File: src/rtl/npu_stream_sequencer.sv
// npu_stream_sequencer: pushes config and input ROM contents into an NPU, then drains
// its results and checks them against an expected-value ROM within +/-TOL.
// state | meaning
// IDLE  | waiting for start
// CFG   | pushing config words
// IN    | pushing input words
// CHK   | draining and comparing results
// DONE  | finished, pass/err_count/timeout valid; start restarts
module npu_stream_sequencer #(
  parameter int CFG_WIDTH  = 26,
  parameter int DATA_WIDTH = 32,
  parameter int ADDR_W     = 11,
  parameter int CFG_WORDS  = 312,
  parameter int IN_WORDS   = 4,
  parameter int OUT_WORDS  = 1,
  parameter int TOL        = 0,
  parameter int TIMEOUT    = 1024
) (
  input  logic                  CLK,
  input  logic                  RST,
  input  logic                  start,
  output logic [ADDR_W-1:0]     cfg_rom_addr,
  input  logic [CFG_WIDTH-1:0]  cfg_rom_data,
  output logic [CFG_WIDTH-1:0]  npu_config_data,
  output logic                  npu_config_fifo_write_enable,
  input  logic                  npu_config_fifo_full,
  output logic [ADDR_W-1:0]     in_rom_addr,
  input  logic [DATA_WIDTH-1:0] in_rom_data,
  output logic [DATA_WIDTH-1:0] npu_input_data,
  output logic                  npu_input_fifo_write_enable,
  input  logic                  npu_input_fifo_full,
  output logic [ADDR_W-1:0]     exp_rom_addr,
  input  logic [DATA_WIDTH-1:0] exp_rom_data,
  input  logic [DATA_WIDTH-1:0] npu_output_data,
  input  logic                  npu_output_fifo_empty,
  output logic                  npu_output_fifo_read_enable,
  output logic                  busy,
  output logic                  done,
  output logic                  pass,
  output logic [15:0]           err_count,
  output logic                  timeout
);
  localparam int HW = (CFG_WIDTH > DATA_WIDTH) ? CFG_WIDTH : DATA_WIDTH;
  localparam int CW = ADDR_W + 1;
  localparam logic [CW-1:0]         CFG_N    = CW'(CFG_WORDS);
  localparam logic [CW-1:0]         IN_N     = CW'(IN_WORDS);
  localparam logic [CW-1:0]         OUT_N    = CW'(OUT_WORDS);
  localparam logic [ADDR_W-1:0]     CFG_LAST = ADDR_W'(CFG_WORDS - 1);
  localparam logic [ADDR_W-1:0]     IN_LAST  = ADDR_W'(IN_WORDS - 1);
  localparam logic [ADDR_W-1:0]     OUT_LAST = ADDR_W'(OUT_WORDS - 1);
  localparam logic [16:0]           WD_LAST  = 17'(TIMEOUT - 1);
  localparam logic [DATA_WIDTH-1:0] TOL_V    = DATA_WIDTH'(TOL);

  typedef enum logic [2:0] {S_IDLE, S_CFG, S_IN, S_CHK, S_DONE} state_t;
  state_t state;

  logic [CW-1:0]         nxt, acc_cnt, rd_cnt, cmp_cnt;
  logic                  pend, hold_valid, rd_pend;
  logic [HW-1:0]         hold_data;
  logic [16:0]           wd;

  logic                  in_cfg, in_in, in_push, in_chk;
  logic [CW-1:0]         n_words, nxt_n, rd_cnt_n;
  logic [ADDR_W-1:0]     last_a, addr_n, exp_addr_n;
  logic                  accepted, push_last, slot_ok, fetch, rewind, load;
  logic [DATA_WIDTH-1:0] diff;
  logic [15:0]           err_n;
  logic                  chk_last, progress, wd_fire;

  assign in_cfg  = (state == S_CFG);
  assign in_in   = (state == S_IN);
  assign in_push = in_cfg | in_in;
  assign in_chk  = (state == S_CHK);

  assign n_words = in_cfg ? CFG_N : IN_N;
  assign last_a  = in_cfg ? CFG_LAST : IN_LAST;

  assign npu_config_fifo_write_enable = in_cfg & hold_valid & ~npu_config_fifo_full;
  assign npu_input_fifo_write_enable  = in_in & hold_valid & ~npu_input_fifo_full;
  assign npu_config_data = hold_data[CFG_WIDTH-1:0];
  assign npu_input_data  = hold_data[DATA_WIDTH-1:0];

  assign accepted  = npu_config_fifo_write_enable | npu_input_fifo_write_enable;
  assign push_last = accepted & (acc_cnt == n_words - CW'(1));
  assign slot_ok   = ~hold_valid | accepted;
  assign fetch     = in_push & slot_ok & (nxt < n_words);
  // Fetched data that cannot land in a still-occupied hold register is dropped and re-fetched.
  assign rewind    = in_push & pend & ~slot_ok;
  assign load      = in_push & pend & slot_ok;
  assign nxt_n     = rewind ? nxt - CW'(1) : (fetch ? nxt + CW'(1) : nxt);
  assign addr_n    = (nxt_n >= n_words) ? last_a : nxt_n[ADDR_W-1:0];

  assign npu_output_fifo_read_enable = in_chk & ~npu_output_fifo_empty & (rd_cnt < OUT_N);
  assign rd_cnt_n   = rd_cnt + CW'(npu_output_fifo_read_enable);
  assign exp_addr_n = (rd_cnt_n >= OUT_N) ? OUT_LAST : rd_cnt_n[ADDR_W-1:0];
  assign diff       = (npu_output_data >= exp_rom_data) ? npu_output_data - exp_rom_data
                                                        : exp_rom_data - npu_output_data;
  assign err_n      = err_count + 16'(rd_pend & (diff > TOL_V) & ~(&err_count));
  assign chk_last   = rd_pend & (cmp_cnt == OUT_N - CW'(1));

  assign progress = accepted | npu_output_fifo_read_enable;
  assign wd_fire  = (in_push | in_chk) & ~progress & (wd == WD_LAST);

  always_ff @(posedge CLK) begin
    if (RST) begin
      state        <= S_IDLE;
      nxt          <= '0;
      acc_cnt      <= '0;
      rd_cnt       <= '0;
      cmp_cnt      <= '0;
      pend         <= 1'b0;
      hold_valid   <= 1'b0;
      hold_data    <= '0;
      rd_pend      <= 1'b0;
      wd           <= '0;
      cfg_rom_addr <= '0;
      in_rom_addr  <= '0;
      exp_rom_addr <= '0;
      busy         <= 1'b0;
      done         <= 1'b0;
      pass         <= 1'b0;
      err_count    <= '0;
      timeout      <= 1'b0;
    end else begin
      if (in_push | in_chk) wd <= progress ? '0 : wd + 17'd1;
      case (state)
        S_IDLE, S_DONE: begin
          if (start) begin
            state        <= S_CFG;
            nxt          <= '0;
            acc_cnt      <= '0;
            rd_cnt       <= '0;
            cmp_cnt      <= '0;
            pend         <= 1'b0;
            hold_valid   <= 1'b0;
            rd_pend      <= 1'b0;
            wd           <= '0;
            cfg_rom_addr <= '0;
            in_rom_addr  <= '0;
            exp_rom_addr <= '0;
            busy         <= 1'b1;
            done         <= 1'b0;
            pass         <= 1'b0;
            err_count    <= '0;
            timeout      <= 1'b0;
          end
        end
        S_CFG, S_IN: begin
          pend       <= fetch;
          hold_valid <= load | (hold_valid & ~accepted);
          if (load) hold_data <= in_cfg ? HW'(cfg_rom_data) : HW'(in_rom_data);
          nxt     <= nxt_n;
          acc_cnt <= acc_cnt + CW'(accepted);
          if (in_cfg) cfg_rom_addr <= addr_n;
          else        in_rom_addr  <= addr_n;
          if (push_last) begin
            nxt        <= '0;
            acc_cnt    <= '0;
            pend       <= 1'b0;
            hold_valid <= 1'b0;
            state      <= in_cfg ? S_IN : S_CHK;
          end
        end
        S_CHK: begin
          rd_pend      <= npu_output_fifo_read_enable;
          rd_cnt       <= rd_cnt_n;
          exp_rom_addr <= exp_addr_n;
          if (rd_pend) cmp_cnt <= cmp_cnt + CW'(1);
          err_count <= err_n;
          if (chk_last) begin
            state <= S_DONE;
            busy  <= 1'b0;
            done  <= 1'b1;
            pass  <= (err_n == 16'd0);
          end
        end
        default: state <= S_IDLE;
      endcase
      if (wd_fire) begin
        state      <= S_DONE;
        busy       <= 1'b0;
        done       <= 1'b1;
        pass       <= 1'b0;
        timeout    <= 1'b1;
        pend       <= 1'b0;
        hold_valid <= 1'b0;
        rd_pend    <= 1'b0;
      end
    end
  end
endmodule

File: config.mk
export PLATFORM = asap7
export DESIGN_NAME = npu_stream_sequencer
export DESIGN_NICKNAME = d
export VERILOG_FILES = /design/src/rtl/npu_stream_sequencer.sv
export SDC_FILE = /design/constraint.sdc
export NUM_CORES = 1
export LEC_CHECK = 0
export BUFFER_PORTS_ARGS = -buffer_cell BUFx2_ASAP7_75t_R
export CAP_MARGIN = 10
export CORE_MARGIN = 1
export CORE_UTILIZATION = 55
export CORNER = TC
export DETAILED_ROUTE_END_ITERATION = 12
export GPL_TIMING_DRIVEN = 0
export MAX_ROUTING_LAYER = M5
export PLACE_DENSITY = 0.83
export SLEW_MARGIN = 5
export SYNTH_ARGS = -nofsm -noshare
export SYNTH_HDL_FRONTEND = slang
export SYNTH_SLANG_ARGS = --single-unit
File: constraint.sdc
# times in ps, capacitances in fF
create_clock -name CLK -period 520 [get_ports CLK]
set_input_delay 26 -clock CLK [delete_from_list [all_inputs] [get_ports CLK]]
set_output_delay 26 -clock CLK [all_outputs]
set_load 1 [all_outputs]
==> impl_metrics.json, run 1 <==
{
  "overflow": 0,
  "initial_core_util": 0.562,
  "io_pins": 242,
  "clock_latency_ps": 85,
  "hold_start": "RST",
  "period_needed_ps": 464,
  "rsz0062_at_grt": "false",
  "synthTopCellsByArea": "DFFHQNx1 34%, AO21x1 6.4%, BUFx2 5.7%",
  "avgSynthCellArea_um2": 0.120,
  "clk_pin_slew_worst_paths_ps": 17,
  "portBuffers": 225,
  "grt_max_degree": 17,
  "grt_usage": 0.153,
  "ys_ff_latch": 141,
  "nNetsFinal": 1424,
  "cp_data_required_time_ps": 591,
  "synthCells": 1003,
  "cpMostUsedCell": "OR3x1",
  "period_share": 0.892,
  "viasPerCell": 7.07,
  "fmax_mhz": 2160,
  "wl_m2_um": 1030,
  "cts_setup_buffers": 0,
  "die_x_um": 16.8,
  "cp_data_arrival_time_ps": 535,
  "min_path_type": "input port to register",
  "dp_hpwl_um": 2100,
  "area_growth_pct": 24.5,
  "htree_levels": 4,
  "ff2ff_path_depth": 10,
  "drt_first_pass_iters": 4,
  "crit_slowest_cell": "DFFHQNx1",
  "post_synth_num_cell_types": 37,
  "root_buffer": "BUFx4",
  "relSlewSlack": 0.723,
  "netlist_area_um2": 121,
  "post_drt_wl_per_cell_um": 1.96,
  "tightestPinTransition_ps": 88.7,
  "layout-drive-gt1-share": 0.471,
  "m3_length_um": 1320,
  "synth_common_cells": "141 x DFFHQNx1, 117 x INVx1, 94 x BUFx2",
  "postRouteAntennaNets": 0,
  "diodes": 0,
  "synth_area_leader_cell": "DFFHQNx1",
  "path_class": "register to register",
  "fin_tns_setup_ps": 0,
  "ys_async_sr_fraction": 0,
  "timing.rr.end": "wd[16]",
  "ys_warn_count": 1,
  "cts_buffers": 17,
  "path_delay_family": "simple AND/OR/NAND/NOR gates",
  "ctsLongestPathBuffers": 2,
  "crit_buf_inv": 0,
  "grt_pass1_wl_um": 4390,
  "setup_viol": 0,
  "dr_wl_m4_um": 323,
  "cts_tree": "done",
  "crit_chain": "OR3x1 > OR4x1 > OR2x2 > OR3x1 > OR3x1 > OR3x1 > OR3x1 > OR3x1 > NAND2x1 > AND3x2",
  "yosysMostFrequentCell": "DFFHQNx1",
  "gp_congestion": 0.614,
  "cap_violations": 0,
  "die_h_um": 16.8,
  "grt_pass1_vias": 9323,
  "core_region_area_um2": 215,
  "drcViolationCount": 0,
  "hold_violations": 0,
  "die_area_um2": 283,
  "drt_iter0_markers": 235,
  "vias": 10022,
  "timing.rr.start": "wd[0]",
  "status": "complete, no violations",
  "cp_max_fo": 5,
  "hold-path-cell-count": 4,
  "hold_ws_ps": 4.18,
  "synthFlopType": "DFFHQNx1",
  "cts_sinks": 141,
  "rows": 54,
  "worstSetupEndpointType": "register",
  "hold-path-endpoint": "wd[0]",
  "leakage_nw": 153,
  "wl_um": 2770,
  "cpPeakStageDelay_ps": 68,
  "ys_seq_area_frac": 0.340,
  "fin_skew_ps": 5.80,
  "worstSetupStartpointType": "register",
  "r2r_slack_ps": 56,
  "ir_drop_mv": 3.29,
  "slew_violations": 0,
  "powerDensity_nw_per_um2": 8500,
  "synth_top_area_frac": 0.340
}
## tightest hold or removal path, stage by stage
cell and delay (ps):
BUFx2 13, BUFx2 25, OR2x2 27, AOI211x1 10
## state kept, by name (all words and copies together), names as in the netlist
name / count
npu_input_data: 32
wd: 17
err_count: 16
acc_cnt: 12
cmp_cnt: 12
nxt: 12
rd_cnt: 12
cfg_rom_addr: 9
in_rom_addr: 9
state: 3
busy: 1
done: 1
hold_valid: 1
pass: 1
pend: 1
rd_pend: 1
timeout: 1
## layer usage
| layer | vias up | GRT usage | part of all wire |
|---|---|---|---|
| M1 | 3966 | - | - |
| M2 | 5211 | 0.265 | 0.37 |
| M3 | 721 | 0.238 | 0.48 |
| M4 | 124 | 0.0352 | 0.12 |
| M5 | 0 | 0.0357 | 0.035 |
| M6 | 0 | - | 0 |
| M7 | - | - | 0 |
## worst max path at each step
stage / startpoint / end / slack, ps / depth (start not counted)
final: wd[0] / wd[16] / 56 / 10
after global placement: wd[0] / wd[16] / 60 / 10
after floorplan: wd[0] / wd[16] / 78 / 10
after global routing: wd[0] / wd[16] / 47 / 10
after CTS: wd[0] / wd[16] / 59 / 10
after detailed placement: wd[0] / wd[16] / 58 / 10
## logic make-up (layout without fill, tap and decap cells)
logic type             count (synthesis)  after routing  share of synthesized area
AND/OR/NAND/NOR                      346            346                      0.266
buffers and inverters                214            506                      0.101
XOR/XNOR                              53             53                     0.0704
flip-flops                           141            141                      0.340
other                                  1             15                   0.000362
AO/OA/AOI/OAI                        248            248                      0.222
## metrics by stage
stage          utilization  worst slack, ps  instance area [um2]  std cells  power, W
6_report             0.700             56.1                  150       1417   0.00128
5_1_grt              0.700             46.7                  150       1417   0.00131
4_1_cts              0.700             58.8                  150       1417   0.00128
3_5_place_dp         0.656             58.3                  141       1350  0.000884
3_3_place_gp         0.656             60.4                  141       1350  0.000881
2_1_floorplan            -             78.0                  121       1017  0.000779
## cells in the final DEF, fill, tap and decap left out, types with 14 or more instances in the layout
| cell type | instances |
|---|---|
| AND2x2 | 69 |
| AND3x1 | 56 |
| AND4x1 | 21 |
| AO21x1 | 88 |
| AOI21x1 | 21 |
| BUFx10 | 18 |
| BUFx2 | 357 |
| DFFHQNx1 | 141 |
| INVx1 | 117 |
| NAND2x1 | 37 |
| NOR2x1 | 57 |
| OA211x2 | 36 |
| OA21x2 | 45 |
| OAI21x1 | 14 |
| OR2x2 | 16 |
| OR3x1 | 46 |
| OR4x1 | 20 |
| TIELOx1 | 15 |
| XNOR2x2 | 42 |
## cell type report
cell class | count | area, um2
repair buffers | 260 | 19.0
multi-input cells | 647 | 67.4
fillers | 1128 | 64.5
clock buffers | 27 | 6.18
clock inverters | 5 | 0.744
tie cells | 15 | 0.656
well taps | 108 | 3.15
inverters | 118 | 5.18
plain buffers | 96 | 7.03
flip-flops and latches | 141 | 41.1
## where the power goes
group          internal (W)  switching [W]  total (W)
clock              0.000258       0.000138   0.000396
sequential         0.000367      0.0000125   0.000380
combinational      0.000235       0.000267   0.000502
total              0.000860       0.000418    0.00128
## repair_timing
| action | 4_1_cts | 5_1_grt |
|---|---|---|
| hold endpoints to repair | 38 | 0 |
| resized for setup | 0 | 0 |
| hold buffers | 35 | 0 |
| endpoints found under the setup margin | 0 | 0 |
No activity file was read; power rests on OpenSTA's default activity.
==> inputs of run 2 (changes only) <==
--- a/config.mk
+++ b/config.mk
@@ -7,6 +7,7 @@
 export LEC_CHECK = 0
 export BUFFER_PORTS_ARGS = -buffer_cell BUFx2_ASAP7_75t_R
 export CAP_MARGIN = 10
+export CORE_ASPECT_RATIO = 0.6
 export CORE_MARGIN = 1
 export CORE_UTILIZATION = 55
 export CORNER = TC
==> impl_metrics.json, run 2 (synthesis results as in run 1) <==
{
  "status": "complete, no violations",
  "path_delay_family": "simple AND/OR/NAND/NOR gates",
  "cp_data_arrival_time_ps": 534,
  "p_sw_frac": 0.332,
  "fin_tns_setup_ps": 0,
  "dpl_cell_area_um2": 140,
  "seq_power_share": 0.307,
  "setup_ws_ps": 56.3,
  "die_x_um": 21.1,
  "crit_chain": "OR3x1 > OR4x1 > OR2x2 > OR3x1 > OR3x1 > OR3x1 > OR3x1 > OR3x1 > NAND2x1 > AND3x2",
  "path_class": "register to register",
  "cts_sinks": 141,
  "gp_congestion": 0.660,
  "crit_slowest_cell": "DFFHQNx1",
  "leakage_nw": 151,
  "post-place-ws_ps": 58.6,
  "cts_buffers": 17,
  "worstSetupStartpointType": "register",
  "drt_iter0_markers": 216,
  "cpPeakStageDelay_ps": 63,
  "hold_buffers": 35,
  "io_pins": 242,
  "grt_usage": 0.164,
  "ir_drop_mv": 3.75,
  "root_buffer": "BUFx4",
  "largest_reg_flops": 32,
  "htree_levels": 4,
  "period_needed_ps": 464,
  "die_area_um2": 285,
  "wl_um": 2930,
  "cts_setup_buffers": 0,
  "drcViolationCount": 0,
  "portBuffers": 225,
  "ctsResizeCount": 0,
  "fmax_mhz": 2160,
  "min_path_type": "input port to register",
  "ctsLongestPathBuffers": 2,
  "grt_pass1_wl_um": 4620,
  "p_clk_frac": 0.286,
  "crit_buf_inv": 0,
  "period_share": 0.892,
  "powerDensity_nw_per_um2": 8350,
  "tightestPinTransition_ps": 84.3,
  "design_area_um2": 149,
  "final_util": 0.688,
  "cap_violations": 0,
  "intPower_w": 0.000830,
  "nNetsFinal": 1424,
  "clock_latency_ps": 85,
  "vias": 10200,
  "grt_pass1_vias": 9397,
  "core_region_area_um2": 216,
  "post_drt_wl_per_cell_um": 2.11,
  "cp_data_required_time_ps": 590,
  "grt_max_degree": 17,
  "overflow": 0,
  "die_h_um": 13.5,
  "rows": 42,
  "setup_viol": 0,
  "final_cell_mix": "356 x BUFx2, 141 x DFFHQNx1, 117 x INVx1",
  "worstSetupEndpointType": "register",
  "mostFrequentLayoutCell": "BUFx2",
  "dp_hpwl_um": 2290,
  "layout-drive-gt1-share": 0.471,
  "initial_core_util": 0.559,
  "cp_max_fo": 5,
  "total_power_w": 0.00124,
  "slew_violations": 0,
  "drt_first_pass_iters": 4,
  "area_growth_pct": 23.2,
  "relSlewSlack": 0.736,
  "cts_tree": "done",
  "p_switching_w": 0.000412,
  "viasPerCell": 7.32,
  "postRouteAntennaNets": 0,
  "combPwrFrac": 0.407,
  "diodes": 0,
  "hold_violations": 0,
  "rsz0062_at_grt": "false",
  "clk_pin_slew_worst_paths_ps": 16,
  "cpMostUsedCell": "OR3x1",
  "fin_skew_ps": 5.69
}
==> run 2: changes by cell type in the layout (fill, tap and decap cells not counted) <==
cell | before | now
BUFx4f | 0 | 2
BUFx2 | 357 | 356
BUFx24 | 5 | 2
INVx5 | 3 | 2
BUFx10 | 18 | 21
INVx6 | 1 | 0
CKINVDCx5p33 | 1 | 0
INVx3 | 0 | 2
==> run 2: path summary, 6_finish.rpt <==
path                            depth (start not counted)          start            end  slack, ps
worst max-delay path                                   10          wd[1]         wd[16]         56
worst min-delay path                                    4            RST          wd[0]          5
worst max register to register                         10          wd[1]         wd[16]         56
worst min register to register                          1  err_count[15]  err_count[15]         53
==> run 2: tightest hold or removal path, cell delays in order <==
cell	delay, ps
BUFx2	13
BUFx2	24
OR2x2	26
AOI211x1	10
==> run 2: routing by layer <==
| layer | vias up | GRT usage | wire, um |
|---|---|---|---|
| M7 | - | - | 0 |
| M5 | 0 | 0.0413 | 138 |
| M3 | 833 | 0.219 | 1230 |
| M2 | 5236 | 0.302 | 1150 |
| M4 | 165 | 0.0568 | 416 |
| M1 | 3966 | - | - |
| M6 | 0 | - | 0 |
==> run 2: metrics by stage <==
| stage | hold slack, ps | cells |
|---|---|---|
| floorplan | 50.2 | 1017 |
| global placement | 51.8 | 1326 |
| detailed placement | 51.7 | 1326 |
| CTS | 0.861 | 1393 |
| global route | 0.475 | 1393 |
| finish | 4.95 | 1393 |
==> run 2: layout make-up <==
class                           instances  area, um2
Inverter                              118       5.18
Tap cell                               84       2.45
Tie cell                               15      0.656
Clock buffer                           28       5.64
Multi-Input combinational cell        647       67.4
Sequential cell                       141       41.1
Clock inverter                          4      0.350
Timing Repair Buffer                  260       19.0
Buffer                                 96       7.03
Fill cell                            1115       67.4
==> run 2: power by group through the flow <==
stage / clock (W) / sequential [W] / combinational, W
floorplan: 0 / 0.000390 / 0.000389
global placement: 0 / 0.000391 / 0.000490
detailed placement: 0 / 0.000391 / 0.000494
CTS: 0.000358 / 0.000381 / 0.000500
global route: 0.000370 / 0.000381 / 0.000525
finish: 0.000355 / 0.000381 / 0.000506
==> inputs of run 3 (changes only) <==
--- a/config.mk
+++ b/config.mk
@@ -14,7 +14,7 @@
 export DETAILED_ROUTE_END_ITERATION = 12
 export GPL_TIMING_DRIVEN = 0
 export MAX_ROUTING_LAYER = M5
-export PLACE_DENSITY = 0.83
+export PLACE_DENSITY_LB_ADDON = 0.05
 export SLEW_MARGIN = 5
 export SYNTH_ARGS = -nofsm -noshare
 export SYNTH_HDL_FRONTEND = slang
==> constraint.sdc (replaced) <==
# times in ps, capacitances in fF
create_clock -name CLK -period 520 [get_ports CLK]
set_input_delay 0 -clock CLK [delete_from_list [all_inputs] [get_ports CLK]]
set_output_delay 0 -clock CLK [all_outputs]
set_load 1 [all_outputs]
==> impl_metrics.json, run 3 (synthesis results as in run 1) <==
{
  "status": "complete, no violations",
  "rsz0062_at_grt": "false",
  "placedCellCount": 1326,
  "diodes": 0,
  "intPower_w": 0.000816,
  "initial_core_util": 0.559,
  "htree_levels": 4,
  "hold_buffers": 131,
  "ctsLongestPathBuffers": 2,
  "leakage_nw": 158,
  "worstSetupEndpointType": "register",
  "viasPerCell": 7.01,
  "core_region_area_um2": 216,
  "portBuffers": 225,
  "ctsResizeCount": 0,
  "period_share": 0.897,
  "fin_tns_setup_ps": 0,
  "vias": 10428,
  "die_h_um": 13.5,
  "fmax_mhz": 2140,
  "post-place-ws_ps": 56.8,
  "path_class": "register to register",
  "p_switching_w": 0.000416,
  "io_pins": 242,
  "hold_violations": 0,
  "postRouteAntennaNets": 0,
  "fin_skew_ps": 5.64,
  "setup_viol": 0,
  "clk_pin_slew_worst_paths_ps": 16,
  "cp_data_arrival_time_ps": 537,
  "cap_violations": 0,
  "gp_congestion": 0.666,
  "drt_iter0_markers": 240,
  "die_x_um": 21.1,
  "design_area_um2": 155,
  "largest_reg_flops": 32,
  "clock_latency_ps": 86,
  "overflow": 0,
  "cts_tree": "done",
  "rows": 42,
  "period_needed_ps": 466,
  "final_cell_mix": "454 x BUFx2, 141 x DFFHQNx1, 117 x INVx1",
  "grt_max_degree": 17,
  "grt_usage": 0.165,
  "powerDensity_nw_per_um2": 7960,
  "combPwrFrac": 0.442,
  "slew_violations": 0,
  "drt_first_pass_iters": 4,
  "post_drt_wl_per_cell_um": 2.00,
  "p_sw_frac": 0.338,
  "nFillCells": 1191,
  "nNetsFinal": 1520,
  "die_area_um2": 285,
  "layout-drive-gt1-share": 0.506,
  "dpl_cell_area_um2": 140,
  "mostFrequentLayoutCell": "BUFx2",
  "area_growth_pct": 28.2,
  "cts_sinks": 141,
  "relSlewSlack": 0.717,
  "cts_setup_buffers": 0,
  "seq_power_share": 0.309,
  "cp_data_required_time_ps": 591,
  "root_buffer": "BUFx4",
  "p_clk_frac": 0.249,
  "grt_pass1_wl_um": 4660,
  "dp_hpwl_um": 2260,
  "ir_drop_mv": 3.73,
  "setup_ws_ps": 53.6,
  "cts_buffers": 17,
  "wl_um": 2980,
  "drcViolationCount": 0,
  "worstSetupStartpointType": "register",
  "grt_pass1_vias": 9857,
  "cp_max_fo": 5,
  "total_power_w": 0.00123,
  "tightestPinTransition_ps": 90.6,
  "min_path_type": "input port to register",
  "layoutNonFillerInstCount": 1488
}
-- run 3: stage by stage --
stage                     utilization  hold slack [ps]
after CTS                       0.716            0.140
final                           0.716             3.95
after global placement          0.649             49.9
after global routing            0.716             2.90
after floorplan                     -             18.7
after detailed placement        0.649             50.8
-- run 3: critical path: stages, from the launching register on --
cell and delay (ps):
DFFHQNx1 67, OR3x1 48, OR4x1 48, OR2x2 34, OR3x1 43, OR3x1 45
OR3x1 46, OR3x1 44, OR3x1 35, NAND2x1 12, AND3x2 29
-- run 3: metal layers --
layer	vias up	global-route usage	routed length, um
M6	0	-	0
M3	771	0.225	1250
M2	5350	0.301	1220
M1	4157	-	-
M7	-	-	0
M5	0	0.0422	126
M4	150	0.0577	382
-- run 3: path summary, 6_finish.rpt --
check                                          start             to  slack, ps  depth (start not counted)
worst max register to register                 wd[0]         wd[16]         54                         10
worst min register to register         err_count[15]  err_count[15]         53                          1
worst max-delay path                           wd[0]         wd[16]         54                         10
worst min-delay path            npu_config_fifo_full     acc_cnt[1]          4                          5
-- run 3: cell type report --
| type | instances | area [um2] | share of cell area |
|---|---|---|---|
| Tie cell | 15 | 0.656 | 0.00424 |
| Inverter | 118 | 5.18 | 0.0334 |
| Clock inverter | 3 | 0.248 | 0.00160 |
| Multi-Input combinational cell | 647 | 67.4 | 0.435 |
| Clock buffer | 28 | 4.74 | 0.0306 |
| Buffer | 96 | 7.03 | 0.0454 |
| Timing Repair Buffer | 356 | 26.0 | 0.168 |
| Tap cell | 84 | 2.45 | 0.0158 |
| Sequential cell | 141 | 41.1 | 0.266 |
-- run 3: power groups by stage --
stage / logic (W) / clock network [W] / registers, W
6_report: 0.000545 / 0.000306 / 0.000381
5_1_grt: 0.000568 / 0.000319 / 0.000381
4_1_cts: 0.000540 / 0.000308 / 0.000381
3_5_place_dp: 0.000495 / 0 / 0.000391
3_3_place_gp: 0.000492 / 0 / 0.000391
2_1_floorplan: 0.000389 / 0 / 0.000390
